$ cat src/rtl/benes_pass_scheduler_pkg.sv
// Shared types and defaults for the Benes permutation pass scheduler.
package benes_pass_scheduler_pkg;

  localparam int unsigned BENES_ADDR_W   = 10;
  localparam int unsigned BENES_LEN_W    = 8;
  localparam int unsigned BENES_CFG_ID_W = 4;
  localparam int unsigned BENES_NET_LAT  = 11;
  localparam int unsigned BENES_CFG_LAT  = 4;

  typedef enum logic [2:0] {
    S_IDLE,
    S_CFG,
    S_ISSUE,
    S_DRAIN,
    S_DONE
  } benes_sched_state_e;

  typedef struct packed {
    logic [BENES_ADDR_W-1:0]   src;
    logic [BENES_ADDR_W-1:0]   dst;
    logic [BENES_LEN_W-1:0]    len;
    logic [BENES_CFG_ID_W-1:0] cfg_id;
  } benes_cmd_t;

endpackage

$ cat src/rtl/benes_pass_scheduler_valid_delay.sv
// Fixed-depth shift register of {valid, addr} with synchronous clear.
module benes_valid_delay #(
  parameter int unsigned DEPTH = 1,
  parameter int unsigned W     = 1
) (
  input  logic         clk,
  input  logic         clear,
  input  logic         in_valid,
  input  logic [W-1:0] in_addr,
  output logic         out_valid,
  output logic [W-1:0] out_addr,
  output logic         pending
);

  logic [DEPTH-1:0] v;
  logic [W-1:0]     a [DEPTH];

  always_ff @(posedge clk) begin
    if (clear) begin
      v <= '0;
      for (int unsigned i = 0; i < DEPTH; i++) a[i] <= '0;
    end else begin
      v[0] <= in_valid;
      a[0] <= in_addr;
      for (int unsigned i = 1; i < DEPTH; i++) begin
        v[i] <= v[i-1];
        a[i] <= a[i-1];
      end
    end
  end

  assign out_valid = v[DEPTH-1];
  assign out_addr  = a[DEPTH-1];

  // Entries still to emerge after the current output cycle.
  always_comb begin
    pending = 1'b0;
    for (int unsigned i = 0; i + 1 < DEPTH; i++) pending = pending | v[i];
  end

endmodule

$ cat src/rtl/benes_pass_scheduler.sv
// Sequences one Benes permutation pass: config load, beat reads, aligned write-back.
module benes_pass_scheduler
  import benes_pass_scheduler_pkg::*;
#(
  parameter int unsigned ADDR_W   = BENES_ADDR_W,
  parameter int unsigned LEN_W    = BENES_LEN_W,
  parameter int unsigned CFG_ID_W = BENES_CFG_ID_W,
  parameter int unsigned RD_LAT   = 1,
  parameter int unsigned NET_LAT  = BENES_NET_LAT,
  parameter int unsigned CFG_LAT  = BENES_CFG_LAT
) (
  input  logic                s_axi_aclk,
  input  logic                s_axi_areset,
  input  logic                cmd_valid,
  output logic                cmd_ready,
  input  logic [ADDR_W-1:0]   cmd_src,
  input  logic [ADDR_W-1:0]   cmd_dst,
  input  logic [LEN_W-1:0]    cmd_len,
  input  logic [CFG_ID_W-1:0] cmd_cfg_id,
  output logic                buf_rd_en,
  output logic [ADDR_W-1:0]   buf_rd_addr,
  output logic                net_cfg_load,
  output logic [CFG_ID_W-1:0] net_cfg_id,
  output logic                net_in_valid,
  output logic                buf_wr_en,
  output logic [ADDR_W-1:0]   buf_wr_addr,
  output logic                busy,
  output logic                done
);

  localparam int unsigned CNT_W = (CFG_LAT > 1) ? $clog2(CFG_LAT) : 1;

  benes_sched_state_e  state, state_d;
  benes_cmd_t          cmd_q;
  logic [LEN_W:0]      k;
  logic [CNT_W-1:0]    cfg_cnt;
  logic [CFG_ID_W-1:0] last_cfg_id;
  logic                cfg_loaded_valid;
  logic                cfg_hit;
  logic [ADDR_W-1:0]   wr_addr_in;
  logic                rd_pending, wr_pending;
  logic                unused_rd_tap;

  assign cfg_hit    = cfg_loaded_valid && (cmd_cfg_id == last_cfg_id);
  assign wr_addr_in = cmd_q.dst + ADDR_W'(k);
  assign busy       = (state != S_IDLE);
  assign net_cfg_id = cmd_q.cfg_id;

  always_ff @(posedge s_axi_aclk) begin
    if (s_axi_areset) begin
      state            <= S_IDLE;
      cmd_q            <= '0;
      k                <= '0;
      cfg_cnt          <= '0;
      last_cfg_id      <= '0;
      cfg_loaded_valid <= 1'b0;
    end else begin
      state <= state_d;
      case (state)
        S_IDLE: begin
          if (cmd_valid) begin
            cmd_q.src    <= cmd_src;
            cmd_q.dst    <= cmd_dst;
            cmd_q.len    <= cmd_len;
            cmd_q.cfg_id <= cmd_cfg_id;
            k            <= '0;
            cfg_cnt      <= '0;
          end
        end
        S_CFG: begin
          cfg_cnt <= cfg_cnt + 1'b1;
          if (cfg_cnt == '0) begin
            last_cfg_id      <= cmd_q.cfg_id;
            cfg_loaded_valid <= 1'b1;
          end
        end
        S_ISSUE: k <= k + 1'b1;
        default: ;
      endcase
    end
  end

  always_comb begin
    state_d      = state;
    cmd_ready    = 1'b0;
    buf_rd_en    = 1'b0;
    buf_rd_addr  = '0;
    net_cfg_load = 1'b0;
    done         = 1'b0;
    case (state)
      S_IDLE: begin
        cmd_ready = 1'b1;
        if (cmd_valid) state_d = cfg_hit ? S_ISSUE : S_CFG;
      end
      S_CFG: begin
        net_cfg_load = (cfg_cnt == '0);
        if (cfg_cnt == CNT_W'(CFG_LAT - 1)) state_d = S_ISSUE;
      end
      S_ISSUE: begin
        buf_rd_en   = 1'b1;
        buf_rd_addr = cmd_q.src + ADDR_W'(k);
        if (k == {1'b0, cmd_q.len}) state_d = S_DRAIN;
      end
      // The output stage of the write pipe fires in the same cycle we leave,
      // so done lands exactly one cycle after the last write.
      S_DRAIN: if (!(rd_pending || wr_pending)) state_d = S_DONE;
      S_DONE: begin
        done    = 1'b1;
        state_d = S_IDLE;
      end
      default: state_d = S_IDLE;
    endcase
  end

  benes_valid_delay #(
    .DEPTH (RD_LAT),
    .W     (1)
  ) u_rd_delay (
    .clk       (s_axi_aclk),
    .clear     (s_axi_areset),
    .in_valid  (buf_rd_en),
    .in_addr   (1'b0),
    .out_valid (net_in_valid),
    .out_addr  (unused_rd_tap),
    .pending   (rd_pending)
  );

  benes_valid_delay #(
    .DEPTH (RD_LAT + NET_LAT),
    .W     (ADDR_W)
  ) u_wr_delay (
    .clk       (s_axi_aclk),
    .clear     (s_axi_areset),
    .in_valid  (buf_rd_en),
    .in_addr   (wr_addr_in),
    .out_valid (buf_wr_en),
    .out_addr  (buf_wr_addr),
    .pending   (wr_pending)
  );

endmodule

$ cat config.mk
export PLATFORM = asap7
export DESIGN_NAME = benes_pass_scheduler
export DESIGN_NICKNAME = d
export VERILOG_FILES = /design/src/rtl/benes_pass_scheduler_pkg.sv /design/src/rtl/benes_pass_scheduler_valid_delay.sv /design/src/rtl/benes_pass_scheduler.sv
export SDC_FILE = /design/constraint.sdc
export NUM_CORES = 1
export LEC_CHECK = 0
export BUFFER_PORTS_ARGS = -buffer_cell BUFx2_ASAP7_75t_R
export CAP_MARGIN = 10
export CORE_UTILIZATION = 53
export CORNER = TC
export CTS_CLUSTER_DIAMETER = 15
export DETAILED_ROUTE_END_ITERATION = 12
export GPL_ROUTABILITY_DRIVEN = 0
export HOLD_SLACK_MARGIN = 8.0
export PLACE_DENSITY = 0.77
export SETUP_SLACK_MARGIN = 40.0
export SLEW_MARGIN = 20
export SYNTH_ARGS = -nofsm -noshare
export SYNTH_HDL_FRONTEND = slang
export SYNTH_SLANG_ARGS = --single-unit
$ cat constraint.sdc
# times in ps, capacitances in fF
create_clock -name s_axi_aclk -period 370 [get_ports s_axi_aclk]
set_clock_uncertainty 20 [all_clocks]
set_input_delay 55.5 -clock s_axi_aclk [delete_from_list [all_inputs] [get_ports s_axi_aclk]]
set_output_delay 55.5 -clock s_axi_aclk [all_outputs]
set_load 2 [all_outputs]
**Word level (Yosys, flattened, before mapping)**

Memories as Yosys holds them, arrays and structs flattened.
Cells that the tools add are included.

- Output and inout port bits: 31
- Input bits: 35
- Word-level logic and storage cells: 90
- Bits in writable memories: 120
- Flip-flop bits (word level): 64
- Memories: 1

- Mux-type cells: 30
- Equality and inequality tests: 11
- Bitwise gates (word level): 22
- Reductions and logical operators: 11
- Add/subtract/negate cells: 4

Memory list:

| name | depth | width | read ports | clocked after Yosys merged registers in | wr ports | RTL line | RTL |
|---|---|---|---|---|---|---|---|
| u_wr_delay.a | 12 | 10 | 12 | 0 | 12 | benes_pass_scheduler_valid_delay.sv:16 | `logic [W-1:0] a [DEPTH];` |

Operators with widths:

| kind | number |
|---|---|
| $mux W10 | 13 |
| $or A1 B1 Y1 | 22 |
| $add A10 B9 Y10 | 2 |
| $pmux W9 S2 | 1 |
| $mux W3 | 4 |
| $pmux W3 S4 | 1 |
| $add A9 B1 Y9 const B | 1 |
| $eq A9 B8 Y1 | 1 |
| $mux W9 | 1 |
| $ne A2 B2 Y1 const B | 4 |
| $reduce_and A2 Y1 | 4 |
| $mux W1 | 7 |
| $eq A3 B2 Y1 const B | 2 |
| $eq A4 B4 Y1 | 1 |
| $mux W2 | 2 |
| $pmux W2 S2 | 1 |
| $reduce_and A4 Y1 | 1 |
| $reduce_bool A2 Y1 | 2 |
| $eq A3 B1 Y1 const B | 1 |
| $eq A3 B3 Y1 const B | 1 |
| $logic_not A3 Y1 | 1 |
| $reduce_bool A3 Y1 | 1 |
| $add A2 B1 Y2 const B | 1 |
| $eq A2 B2 Y1 const B | 1 |
| 2 further kinds | 2 |

**Longest topological paths before layout**

Gate-level depths: netlist of run 1.

- Word-level depth: 12
- Mapped depth: 12
- Gate-level depth less buffers: 11

**Modules after synthesis**

From an unflattened synthesis of run 1, not the netlist that was laid out.

- Cell total of the unflattened synthesis: 684
- Area, all modules: 109.102 um^2

By module, submodules not included:

| module | instances | area each (um^2) | cells each |
|---|---|---|---|
| benes_valid_delay (u_wr_delay) | 1 | 60.113 | 305 |
| benes_pass_scheduler | 1 | 47.852 | 370 |
| benes_valid_delay (u_rd_delay) | 1 | 1.137 | 9 |

**Worst setup path before layout of run 1**

OpenSTA, ideal clock, no wires.

- Path kind: register to register
- Start: register k[1]
- End: memory u_wr_delay.a[0][8] in the netlist's numbering
- Period minus slack after synthesis: 398.9 ps
- Cell stages (with the launch flop): 12
- Setup time: 17.2 ps
- Required time: 332.8 ps
- Path slack: -28.9 ps
- Buffers on the path: 0
- Arrival time: 361.7 ps
- Cell sequence: DFFHQNx1 OA22x2 OA21x2 AO21x1 INVx1 FAx1 MAJx2 MAJx2 MAJx2 MAJx2 XNOR2x2 AND2x2

RTL lines:

| element | RTL line | RTL |
|---|---|---|
| from (decl) | benes_pass_scheduler.sv:35 | `logic [LEN_W:0] k;` |
| from (signal assigned) | benes_pass_scheduler.sv:77 | `S_ISSUE: k <= k + 1'b1;` |
| to (decl) | benes_pass_scheduler_valid_delay.sv:16 |  |

**Worst setup path after layout of run 1**

- Start: register k[1]
- End: output port buf_rd_addr[8]

- Cells in the longest elaborated chain, start to end: 2

Ends and longest elaborated chain:

| element | RTL line | RTL |
|---|---|---|
| $add A10 B9 Y10 | benes_pass_scheduler.sv:101 | `buf_rd_addr = cmd_q.src + ADDR_W'(k);` |
| $mux W10 | benes_pass_scheduler.sv:90 | `case (state)` |
| to (decl) | benes_pass_scheduler.sv:21 | `output logic [ADDR_W-1:0] buf_rd_addr,` |

Every way passes these cells.

==> summary.md, run 1 <==
| Metric | Value |
|---|---|
| Synth Register Bits | 183 |
| Peak VDD IR | about 5300 uV |
| First-pass GRT wire length | 2.41 mm |
| Worst-Skew Late Latency | 85 ps |
| Crit-path max FO | 2 |
| Worst setup margin | -104 ps |
| Die ar. | roughly 240 um2 |
| Final TNS setup | -618 ps |
| Area contributors post-synth | DFFHQNx1 54%, NOR2x1 11%, OA211x2 5.1% |
| Reg2Reg Launch Point | k[1] |
| Post-Syn Nets | 676 |
| Slew Limit Headroom | 33.7% |
| Yosys top cell by area | DFFHQNx1 |
| DRT Pass-1 Iters | 4 |
| Vias in the first global route | 5619 |
| Ys flop type | DFFHQNx1 |
| Warnings, synthesis | 1 |
| Stages on worst setup path | 9 |
| Reg2Reg Capture Point | u_wr_delay.a[0][8] |
| # nets final | 844 |
| I/O Buffers | 65 |
| WL final | between 1 and 1.5 mm |
| Yosys top cell area share | 54.3% |
| WS Path Type | flip-flop to output pin |
| CP cell instances | INVx2, FAx1, MAJx2, OA221x2, AO221x1, OA211x2, OR3x1, AND3x1, BUFx3 |
| Diode count | 0 |
| CTS tree | built |
| Setup crit end kind | output pin |
| Gr usage total | 7.46% |
| Final Cycle Share | 128% |
| WP data required | 295 ps |
| Initial DRC Count | 148 |
| Total gr overflow | 0 |
| Post-Syn Area | 98.2 um2 |
| Worst-Margin Slew | 212 ps |
| # rows | 50 |
| Vias | 5645 |
| Reg clk slew, reported paths | approximately 19 ps |
| M4 WL post-DR | slightly above 100 um |
| Synth-to-Final Area Change | 23.7% |
| Top-level I/O count | between 60 and 70 |
| Fmax | 2110 MHz |
| Die height | roughly 16 um |
| FFs w/ async S/R, synth | 0% |
| Most common library cells after synthesis | 183 x DFFHQNx1, 129 x NOR2x1, 46 x NAND2x1 |
| Startpoint Class | flip-flop |
| Crit path launch | k[1] |
| M3 WL | 728 um |
| Syn Inst Count | 638 |
| Starting Density | 53.7% |
| R2R cell count | 14 |
| Depth of the worst hold-timing path | 4 |
| CTS H-tree lvls | 4 |
| HP Class | input pin to flip-flop |
| Final Power | 1.59 mW |
| Sequential area share after synthesis | 54.3% |
| Synth unique cells | 37 |
| Routed WL per cell | between 1.5 and 2 um |
| Failing checks | negative setup slack |
| Clk sinks | 183 |
| Dominant cell by count in the synthesized netlist | DFFHQNx1 |
| Power per cell area | 13000 nW/um2 |
| M2 wire length | approximately 540 um |
| Final Hold Viols | 0 |
| Layout cell share with drive strength beyond 1 | 47.1% |
| Final setup fails | 11 |
| CP arrival | between 300 and 400 ps |
| Post-route ant nets | 0 |
| RSZ-0062 raised after global routing | yes |
| Max capacitance violation total | 0 |
| Clock Tree Root | BUFx4 |
| Pin count of the biggest net entering global routing | 127 |
| Tmin final | ~470 ps |
| Crit path max-delay family | compound AO/OA/AOI/OAI gates |
| Peak per-stage delay on the critical path | 66 ps |
| Slowest CP cell | DFFHQNx2 |
| Avg Inst Size Synth | 0.154 um2 |
| Drt via density | between 6 and 7 |
| Core ar. | 183 um2 |
| Buf/Inv on CP | 2 |
| DP HPWL | ~900 um |
| Status | finished, violations left |
| Worst Setup EP | buf_rd_addr[8] |
| Reg2reg setup slack | -62 ps |
| Final Slew Violations | 0 |
| Die W | 15.6 um |
| Drt drc | 0 |
| Num CTS Buffers | 17 |
| Hold WS | roughly 14 ps |
| CTS max path bufs | 2 |
| Pleak | 113 nW |
metrics by stage:
stage,utilization (%),instance area [um2],setup slack (ps),instances
after floorplan,-,98.3,-18.7,638
after global placement,57.7,106,-20.2,791
after detailed placement,57.7,106,-23.5,791
after CTS,65.3,120,-99.1,908
after global routing,66.4,122,-117,919
final,66.4,122,-104,919
power by group:
group          internal, mW  total (mW)  leakage (nW)  switching, mW
sequential            0.669       0.710          40.5         0.0418
clock                 0.246       0.488          7.83          0.242
combinational         0.220       0.387          64.1          0.167
sequential cells by signal, summed over array words and instances (netlist names):
| register | cells |
|---|---|
| state | 3 |
| u_wr_delay.v | 12 |
| u_wr_delay.a | 120 |
| k | 9 |
| last_cfg_id | 4 |
| net_cfg_id | 4 |
| cmd_q | 28 |
| cfg_cnt | 2 |
| cfg_loaded_valid | 1 |
area by class of cell:
type                            instances  area (um2)
Fill cell                             780        61.5
Sequential cell                       183        53.4
Multi-Input combinational cell        380        40.7
Timing Repair Buffer                  191        16.5
Clock buffer                           19        3.92
Tap cell                              100        2.92
Clock inverter                         13        2.52
Inverter                               33        1.55
worst reg2reg max path: stages, from the launching register on:
cell      delay (ps)
DFFHQNx2          66
BUFx6f            24
BUFx3             18
BUFx6f            16
OA22x2            26
OA21x2            24
AO21x1            22
INVx1             12
FAx1              22
MAJx2             32
MAJx2             28
MAJx2             29
MAJx2             29
XNOR2x2           29
AND2x2            19
kinds of logic (layout without fill, tap and decap cells):
group / count (synthesis) / count (layout) / synth area share [%]
adders and majority gates: 14 / 14 / 2.09
buffers and inverters: 75 / 256 / 4.76
AOI/OAI and AO/OA: 87 / 87 / 10.7
and+or+nand+nor: 240 / 240 / 21.8
xor gates and xnor gates: 39 / 39 / 6.37
DFF: 183 / 183 / 54.3
placed cells by master, fill, tap and decap left out, types with 3 or more instances in the layout:
cell and count:
INVx3 3, AND2x4 3, DFFHQNx2 3, OA211x2 43
FAx1 3, BUFx3 52, NAND2x1 44, AOI21x1 4
NOR2x1 129, BUFx4f 3, BUFx10 17, OA22x2 6
INVx5 3, OR2x2 11, OA21x2 12, INVx1 29
AO21x1 6, AND2x2 19, AOI211x1 3, XOR2x2 13
XNOR2x2 26, MAJx2 11, BUFx6f 19, BUFx2 115
OAI21x1 4, OR3x1 6, DFFHQNx1 180, AND4x1 4
AND3x1 10
what timing repair did:
action                                 CTS  global route
pin swaps                               11            13
hold buffers                            65             0
endpoints found under the hold margin   34             0
setup endpoints to repair               18            38
setup buffers                           20            11
resized for setup                       30            30
worst min path at each step:
stage	to	slack, ps	start
6_report	cmd_q[28]	14	cmd_src[6]
5_1_grt	cmd_q[16]	9	cmd_dst[4]
4_1_cts	cmd_q[25]	12	cmd_src[3]
3_5_place_dp	u_wr_delay.a[6][3]	29	u_wr_delay.a[5][3]
3_3_place_gp	u_wr_delay.a[2][2]	29	u_wr_delay.a[1][2]
2_1_floorplan	u_wr_delay.a[10][9]	29	u_wr_delay.a[9][9]
per-layer routing:
layer  GRT usage, %  part of all wire, %  vias to the layer above
M7                0                    0                        -
M5             2.61                  3.7                        0
M4             2.99                  7.2                       60
M3             15.4                   51                      234
M6                0                    0                        0
M2             15.4                   38                     2967
M1                -                    -                     2384
Note: power is estimated with default switching activity, not from simulation.
==> run 2: changes to the inputs <==
--- a/config.mk
+++ b/config.mk
@@ -7,14 +7,16 @@
 export LEC_CHECK = 0
 export BUFFER_PORTS_ARGS = -buffer_cell BUFx2_ASAP7_75t_R
 export CAP_MARGIN = 10
+export CORE_ASPECT_RATIO = 0.5
 export CORE_UTILIZATION = 53
 export CORNER = TC
 export CTS_CLUSTER_DIAMETER = 15
 export DETAILED_ROUTE_END_ITERATION = 12
 export GPL_ROUTABILITY_DRIVEN = 0
-export HOLD_SLACK_MARGIN = 8.0
+export HOLD_SLACK_MARGIN = 2.0
 export PLACE_DENSITY = 0.77
 export SETUP_SLACK_MARGIN = 40.0
+export SKIP_LAST_GASP = 1
 export SLEW_MARGIN = 20
 export SYNTH_ARGS = -nofsm -noshare
 export SYNTH_HDL_FRONTEND = slang
==> summary.md, run 2 (synthesis results as in run 1) <==
| Metric | Value |
|---|---|
| # nets final | 846 (+0.24%) |
| CP cell instances | INVx2, FAx1, MAJx2, OA221x2, AO221x1, OA211x2, OR3x1, AND3x1, BUFx2 |
| WP data required | 295 ps (about the same) |
| Stages on worst setup path | 9 (unchanged) |
| Peak VDD IR | 5050 uV (-4.1%) |
| Crit-path max FO | 2 (unchanged) |
| Worst setup margin | -102 ps (+2.08 ps) |
| CTS H-tree lvls | 4 (unchanged) |
| Setup crit end kind | output pin |
| Commonest non-fill, non-tap cells in the layout | 179 x DFFHQNx1, 129 x NOR2x1, 121 x BUFx2, 60 x BUFx3 |
| Reg2reg setup slack | -54 ps (+7 ps) |
| Initial DRC Count | 111 (-25%) |
| Routed WL per cell | 1.60 um (+3.7%) |
| Fmax | 2120 MHz (+0.44%) |
| Final setup fails | 11 (unchanged) |
| Status | finished, violations left |
| Top reg by flops | u_wr_delay.a |
| Final Hold Viols | 0 (unchanged) |
| Gr usage total | 7.31% (-0.14 points) |
| M4 WL post-DR | 108 um (+5.9%) |
| Num CTS Buffers | 17 (unchanged) |
| Die height | 11.6 um (-26%) |
| Tmin final | 472 ps (-2.07 ps) |
| Diode count | 0 (unchanged) |
| Final Power | 1.57 mW (-1.2%) |
| Largest register FFs | 120 (unchanged) |
| Pin count of the biggest net entering global routing | 92 (-28%) |
| Non-filler cells, final | 891 (-3.0%) |
| Power per cell area | 13100 nW/um2 (about the same) |
| Hold_sp | s_axi_areset |
| # rows | 35 (-30%) |
| Die W | 21.3 um (+36%) |
| CP arrival | 396 ps (-2 ps) |
| DRT Pass-1 Iters | 4 (unchanged) |
| I/O Buffers | 65 (unchanged) |
| Worst slack at placement | -26.8 ps (-3.32 ps) |
| Worst-Skew Late Latency | 85 ps (about the same) |
| Reg clk slew, reported paths | 18 ps (about the same) |
| Placed Cells | 761 (-3.8%) |
| Die ar. | 247 um2 (+1.4%) |
| Pleak | 111 nW (-1.2%) |
| RSZ-0062 raised after global routing | yes |
| Final Cycle Share | 127% (-0.56 points) |
| Worst-Margin Slew | 130 ps (-82.5 ps) |
| Drt drc | 0 (unchanged) |
| Peak per-stage delay on the critical path | 63 ps (-3 ps) |
| Hold endpoint | u_wr_delay.a[7][8] |
| WS Path Type | flip-flop to output pin |
| Total gr overflow | 0 (unchanged) |
| Vias | 5620 (-0.44%) |
| Clock Tree Root | BUFx4 |
| Post-route cell area | 120 um2 (-1.3%) |
| Synth-to-Final Area Change | 22.1% |
| Clk sinks | 183 (unchanged) |
| Layout cell share with drive strength beyond 1 | 47.3% (+0.13 points) |
| Util after Layout | 66.0% (-0.37 points) |
| WL final | 1.43 mm (+0.49%) |
| Startpoint Class | flip-flop |
| Slowest CP cell | DFFHQNx2 |
| Top-level I/O count | 66 (unchanged) |
| CTS max path bufs | 2 (unchanged) |
| Top flop regs | u_wr_delay.a x120, cmd_q x28, u_wr_delay.v x12 |
| Commonest non-fill, non-tap cell in the layout | DFFHQNx1 |
| Core ar. | 182 um2 (-0.72%) |
| Vias in the first global route | 5495 (-2.2%) |
| Buf/Inv on CP | 2 (unchanged) |
| Placed instance area | 105 um2 (-0.83%) |
| Starting Density | 54.1% (+0.39 points) |
| Depth of the worst hold-timing path | 3 (-1) |
| M2 wire length | 568 um (+6.2%) |
| Drt via density | 6.31 (+2.7%) |
| R2R cell count | 14 (unchanged) |
| Reg2Reg Launch Point | k[0] |
| M3 WL | 699 um (-4.0%) |
| DP HPWL | 922 um (+2.7%) |
| Failing checks | negative setup slack |
| CTS tree | built |
| First-pass GRT wire length | 2.38 mm (-1.4%) |
| Reg2Reg Capture Point | u_wr_delay.a[0][8] |
| Post-route ant nets | 0 (unchanged) |
| Final Slew Violations | 0 (unchanged) |
| HP Class | input pin to flip-flop |
| Crit path max-delay family | compound AO/OA/AOI/OAI gates |
| Slew Limit Headroom | 59.4% (+26 points) |
| Max capacitance violation total | 0 (unchanged) |
==> run 2: final cells by class <==
type | instances | area [um2]
Clock buffer | 19 | 3.88
Clock inverter | 13 | 2.32
Fill cell | 784 | 61.7
Inverter | 33 | 1.49
Multi-Input combinational cell | 380 | 40.7
Sequential cell | 183 | 53.4
Tap cell | 70 | 2.04
Timing Repair Buffer | 193 | 16.1
==> run 2: worst max path at each step <==
stage / end / startpoint
6_report: buf_rd_addr[8] / k[1]
5_1_grt: buf_rd_addr[8] / k[1]
4_1_cts: buf_rd_addr[8] / cmd_q[22]
3_5_place_dp: u_wr_delay.a[0][8] / k[1]
3_3_place_gp: u_wr_delay.a[0][8] / k[1]
2_1_floorplan: u_wr_delay.a[0][8] / k[1]
==> run 2: through the flow <==
step / TNS (ps) / hold slack [ps]
5_1_grt: -745 / 2.87
3_3_place_gp: -41.9 / 28.8
3_5_place_dp: -53.3 / 29.1
4_1_cts: -578 / 12.6
6_report: -635 / 5.65
2_1_floorplan: -41.7 / 28.9
==> run 2: power by group <==
group,internal [mW],switching (mW)
Sequential,0.668,0.0437
Clock,0.245,0.246
Combinational,0.204,0.160
==> run 2: worst min-delay path: stages <==
cell and delay, ps:
BUFx4 22, BUFx6f 29, NOR2x1 15
==> run 2: layer usage <==
metal | up-vias | part of all wire, % | track usage (%)
M1 | 2388 | - | -
M2 | 2963 | 40 | 15.8
M3 | 214 | 49 | 14.8
M4 | 55 | 7.6 | 2.64
M5 | 0 | 3.4 | 2.57
M6 | 0 | 0 | 0
M7 | - | 0 | 0
==> run 2: what timing repair did <==
item / in CTS / in global routing
endpoints found under the setup margin: 17 / 20
setup buffers: 11 / 21
hold buffers: 65 / 0
resized for setup: 26 / 6
hold endpoints to repair: 34 / 0
pin swaps: 7 / 10
==> run 3: changes to the inputs <==
--- a/config.mk
+++ b/config.mk
@@ -7,17 +7,19 @@
 export LEC_CHECK = 0
 export BUFFER_PORTS_ARGS = -buffer_cell BUFx2_ASAP7_75t_R
 export CAP_MARGIN = 10
-export CORE_ASPECT_RATIO = 0.5
-export CORE_UTILIZATION = 53
+export CORE_ASPECT_RATIO = 0.8
+export CORE_UTILIZATION = 54
 export CORNER = TC
 export CTS_CLUSTER_DIAMETER = 15
 export DETAILED_ROUTE_END_ITERATION = 12
 export GPL_ROUTABILITY_DRIVEN = 0
 export HOLD_SLACK_MARGIN = 2.0
-export PLACE_DENSITY = 0.77
+export PLACE_DENSITY = 0.78
 export SETUP_SLACK_MARGIN = 40.0
 export SKIP_LAST_GASP = 1
 export SLEW_MARGIN = 20
 export SYNTH_ARGS = -nofsm -noshare
 export SYNTH_HDL_FRONTEND = slang
+export SYNTH_HIERARCHICAL = 1
+export SYNTH_MINIMUM_KEEP_SIZE = 0
 export SYNTH_SLANG_ARGS = --single-unit
==> summary.md, run 3 <==
| Metric | Value |
|---|---|
| CTS max path bufs | 2 (unchanged) |
| Placed Cells | 809 (+6.3%) |
| Vias | 6174 (+9.9%) |
| Status | finished, violations left |
| RSZ-0062 raised after global routing | yes |
| Worst-Skew Late Latency | 89 ps (+4 ps) |
| Pleak | 117 nW (+5.4%) |
| First-pass GRT wire length | 2.74 mm (+15%) |
| Sw Share | 32.6% (+3.9 points) |
| DP HPWL | 1.14 mm (+24%) |
| WS Path Type | flip-flop to output pin |
| Syn Inst Count | 681 (+6.7%) |
| Clock power frac | 32.1% (+0.8 points) |
| Final TNS setup | -619 ps (+16.6 ps) |
| Failing checks | negative setup slack |
| Slew Limit Headroom | 53.6% (-5.8 points) |
| Final Hold Viols | 0 (unchanged) |
| Tmin final | 451 ps (-20.3 ps) |
| Starting Density | 55.3% (+1.2 points) |
| CP arrival | 376 ps (-20 ps) |
| Depth of the worst hold-timing path | 3 (unchanged) |
| Core ar. | 197 um2 (+8.2%) |
| Hold_sp | s_axi_areset |
| R2R cell count | 13 (-1) |
| Clk sinks | 184 (+0.55%) |
| Diode count | 0 (unchanged) |
| Reg2reg setup slack | -42 ps (+12 ps) |
| Placed instance area | 113 um2 (+7.4%) |
| Fmax | 2220 MHz (+4.5%) |
| Comb power frac | 25.5% (+2.2 points) |
| Die height | 14.7 um (+26%) |
| Top-level I/O count | 66 (unchanged) |
| Drt drc | 0 (unchanged) |
| Vias in the first global route | 5826 (+6.0%) |
| Top flop regs | u_wr_delay/a x120, cmd_q x28, u_wr_delay/v x12 |
| Total gr overflow | 0 (unchanged) |
| M3 WL | 839 um (+20%) |
| Layout cell share with drive strength beyond 1 | 52.7% (+5.5 points) |
| Final setup fails | 12 (+1) |
| Seq pwr share | 42.4% (-3.0 points) |
| Die W | 17.9 um (-16%) |
| Warnings, synthesis | 35 (+34) |
| Layout fillers | 769 (-1.9%) |
| # rows | 46 (+31%) |
| Post-route ant nets | 0 (unchanged) |
| Top reg by flops | u_wr_delay/a |
| DRT Pass-1 Iters | 4 (unchanged) |
| Hold endpoint | u_wr_delay/v[9] |
| M2 wire length | 632 um (+11%) |
| Clock Tree Root | BUFx4 |
| Drt via density | 6.64 (+5.3%) |
| Gr usage total | 8.08% (+0.77 points) |
| Reg clk slew, reported paths | 21 ps (+3 ps) |
| Routed WL per cell | 1.85 um (+15%) |
| Synth-to-Final Area Change | 18.7% |
| Worst-Margin Slew | 148 ps (+18.5 ps) |
| Num CTS Buffers | 17 (unchanged) |
| Worst setup margin | -81.2 ps (+20.3 ps) |
| Psw | 0.557 mW (+24%) |
| Internal power | 1.15 mW (+3.2%) |
| # nets final | 864 (+2.1%) |
| Commonest non-fill, non-tap cell in the layout | DFFHQNx1 |
| Final Slew Violations | 0 (unchanged) |
| Setup crit end kind | output pin |
| Power per cell area | 13300 nW/um2 (+1.6%) |
| Post-Syn Area | 109 um2 (+11%) |
| WL final | 1.72 mm (+20%) |
| HP Class | input pin to flip-flop |
| Util after Layout | 65.6% (-0.42 points) |
| Reg2Reg Capture Point | u_wr_delay/a[0][8] |
| CTS tree | built |
| Reg2Reg Launch Point | k[0] |
| Non-filler cells, final | 930 (+4.4%) |
| M4 WL post-DR | 198 um (+83%) |
| Avg Inst Size Synth | 0.160 um2 (+3.6%) |
| Hold WS | 6.27 ps (+0.616 ps) |
| Max capacitance violation total | 0 (unchanged) |
| Largest register FFs | 120 (unchanged) |
| DR top layer | M5 |
| Peak VDD IR | 5720 uV (+13%) |
| I/O Buffers | 65 (unchanged) |
| Crit-path max FO | 3 (+1) |
| Pin count of the biggest net entering global routing | 44 (-52%) |
| Startpoint Class | flip-flop |
| Die ar. | 262 um2 (+6.1%) |
| WP data required | 295 ps (about the same) |
| Post-route cell area | 129 um2 (+7.5%) |
| CTS H-tree lvls | 4 (unchanged) |
| Final Cycle Share | 122% (-5.5 points) |
| Initial DRC Count | 72 (-35%) |
| Commonest non-fill, non-tap cells in the layout | 183 x DFFHQNx1, 121 x BUFx2, 92 x NOR2x2, 45 x BUFx3 |
==> run 3: cell count changes in the layout (fill, tap and decap cells not counted), moves of 6 or more <==
| cell | change |
|---|---|
| NOR2x2 | +92 |
| NOR2x1 | -91 |
| BUFx3 | -15 |
| AO21x1 | +12 |
| INVx1 | +12 |
| OR3x1 | +10 |
| XNOR2x2 | -10 |
| OA21x2 | -9 |
| OAI21x1 | +6 |
| OR4x1 | +6 |
==> run 3: repair_timing <==
item                       in CTS  in global routing
pin swaps                       9                  6
hold buffers                   65                  0
setup buffers                  11                 13
gates resized for setup        21                 16
setup endpoints to repair      19                 20
gates cloned                    0                  0
hold endpoints to repair       67                  0
==> run 3: how the worst max path moves through the flow <==
stage	to	startpoint
finish	buf_rd_addr[8]	k[0]
global route	buf_rd_addr[8]	k[0]
CTS	buf_rd_addr[8]	k[0]
detailed placement	u_wr_delay/a[0][8]	k[0]
global placement	u_wr_delay/a[0][8]	k[0]
floorplan	u_wr_delay/a[0][8]	k[1]
==> run 3: routing by layer <==
metal / vias up / track usage, %
M5: 0 / 1.83
M3: 368 / 16.5
M4: 61 / 2.91
M7: - / 0
M2: 3292 / 18.1
M6: 0 / 0
M1: 2453 / -
==> run 3: per-stage QoR <==
step	total power, mW	setup WS [ps]
finish	1.71	-81.2
CTS	1.67	-78.1
global route	1.75	-90.7
floorplan	1.05	-29.2
detailed placement	1.10	-19.7
global placement	1.09	-14.6
==> run 3: cell type report <==
class,count,area (um2),share of cell area (%)
sequential,184,53.7,41.6
multi-input combinational,392,46.7,36.2
timing repair buffer,183,15.4,11.9
clock inverter,15,4.93,3.82
clock buffer,17,3.37,2.61
tap,92,2.68,2.08
inverter,46,2.13,1.65
tie,1,0.0437,0.0339
==> run 3: power by group through the flow <==
stage | Clock (mW) | Combinational [mW] | Sequential (mW)
6_report | 0.549 | 0.437 | 0.725
4_1_cts | 0.553 | 0.396 | 0.724
3_5_place_dp | 0 | 0.349 | 0.750
5_1_grt | 0.569 | 0.453 | 0.727
3_3_place_gp | 0 | 0.343 | 0.749
2_1_floorplan | 0 | 0.311 | 0.742
==> run 3: critical path, stage by stage, from the launching register on <==
cell	delay (ps)
DFFHQNx1	59
BUFx6f	24
NOR2x2	10
FAx1	24
MAJx2	35
MAJx2	31
OA211x2	36
OR3x1	32
AOI21x1	13
BUFx3	21
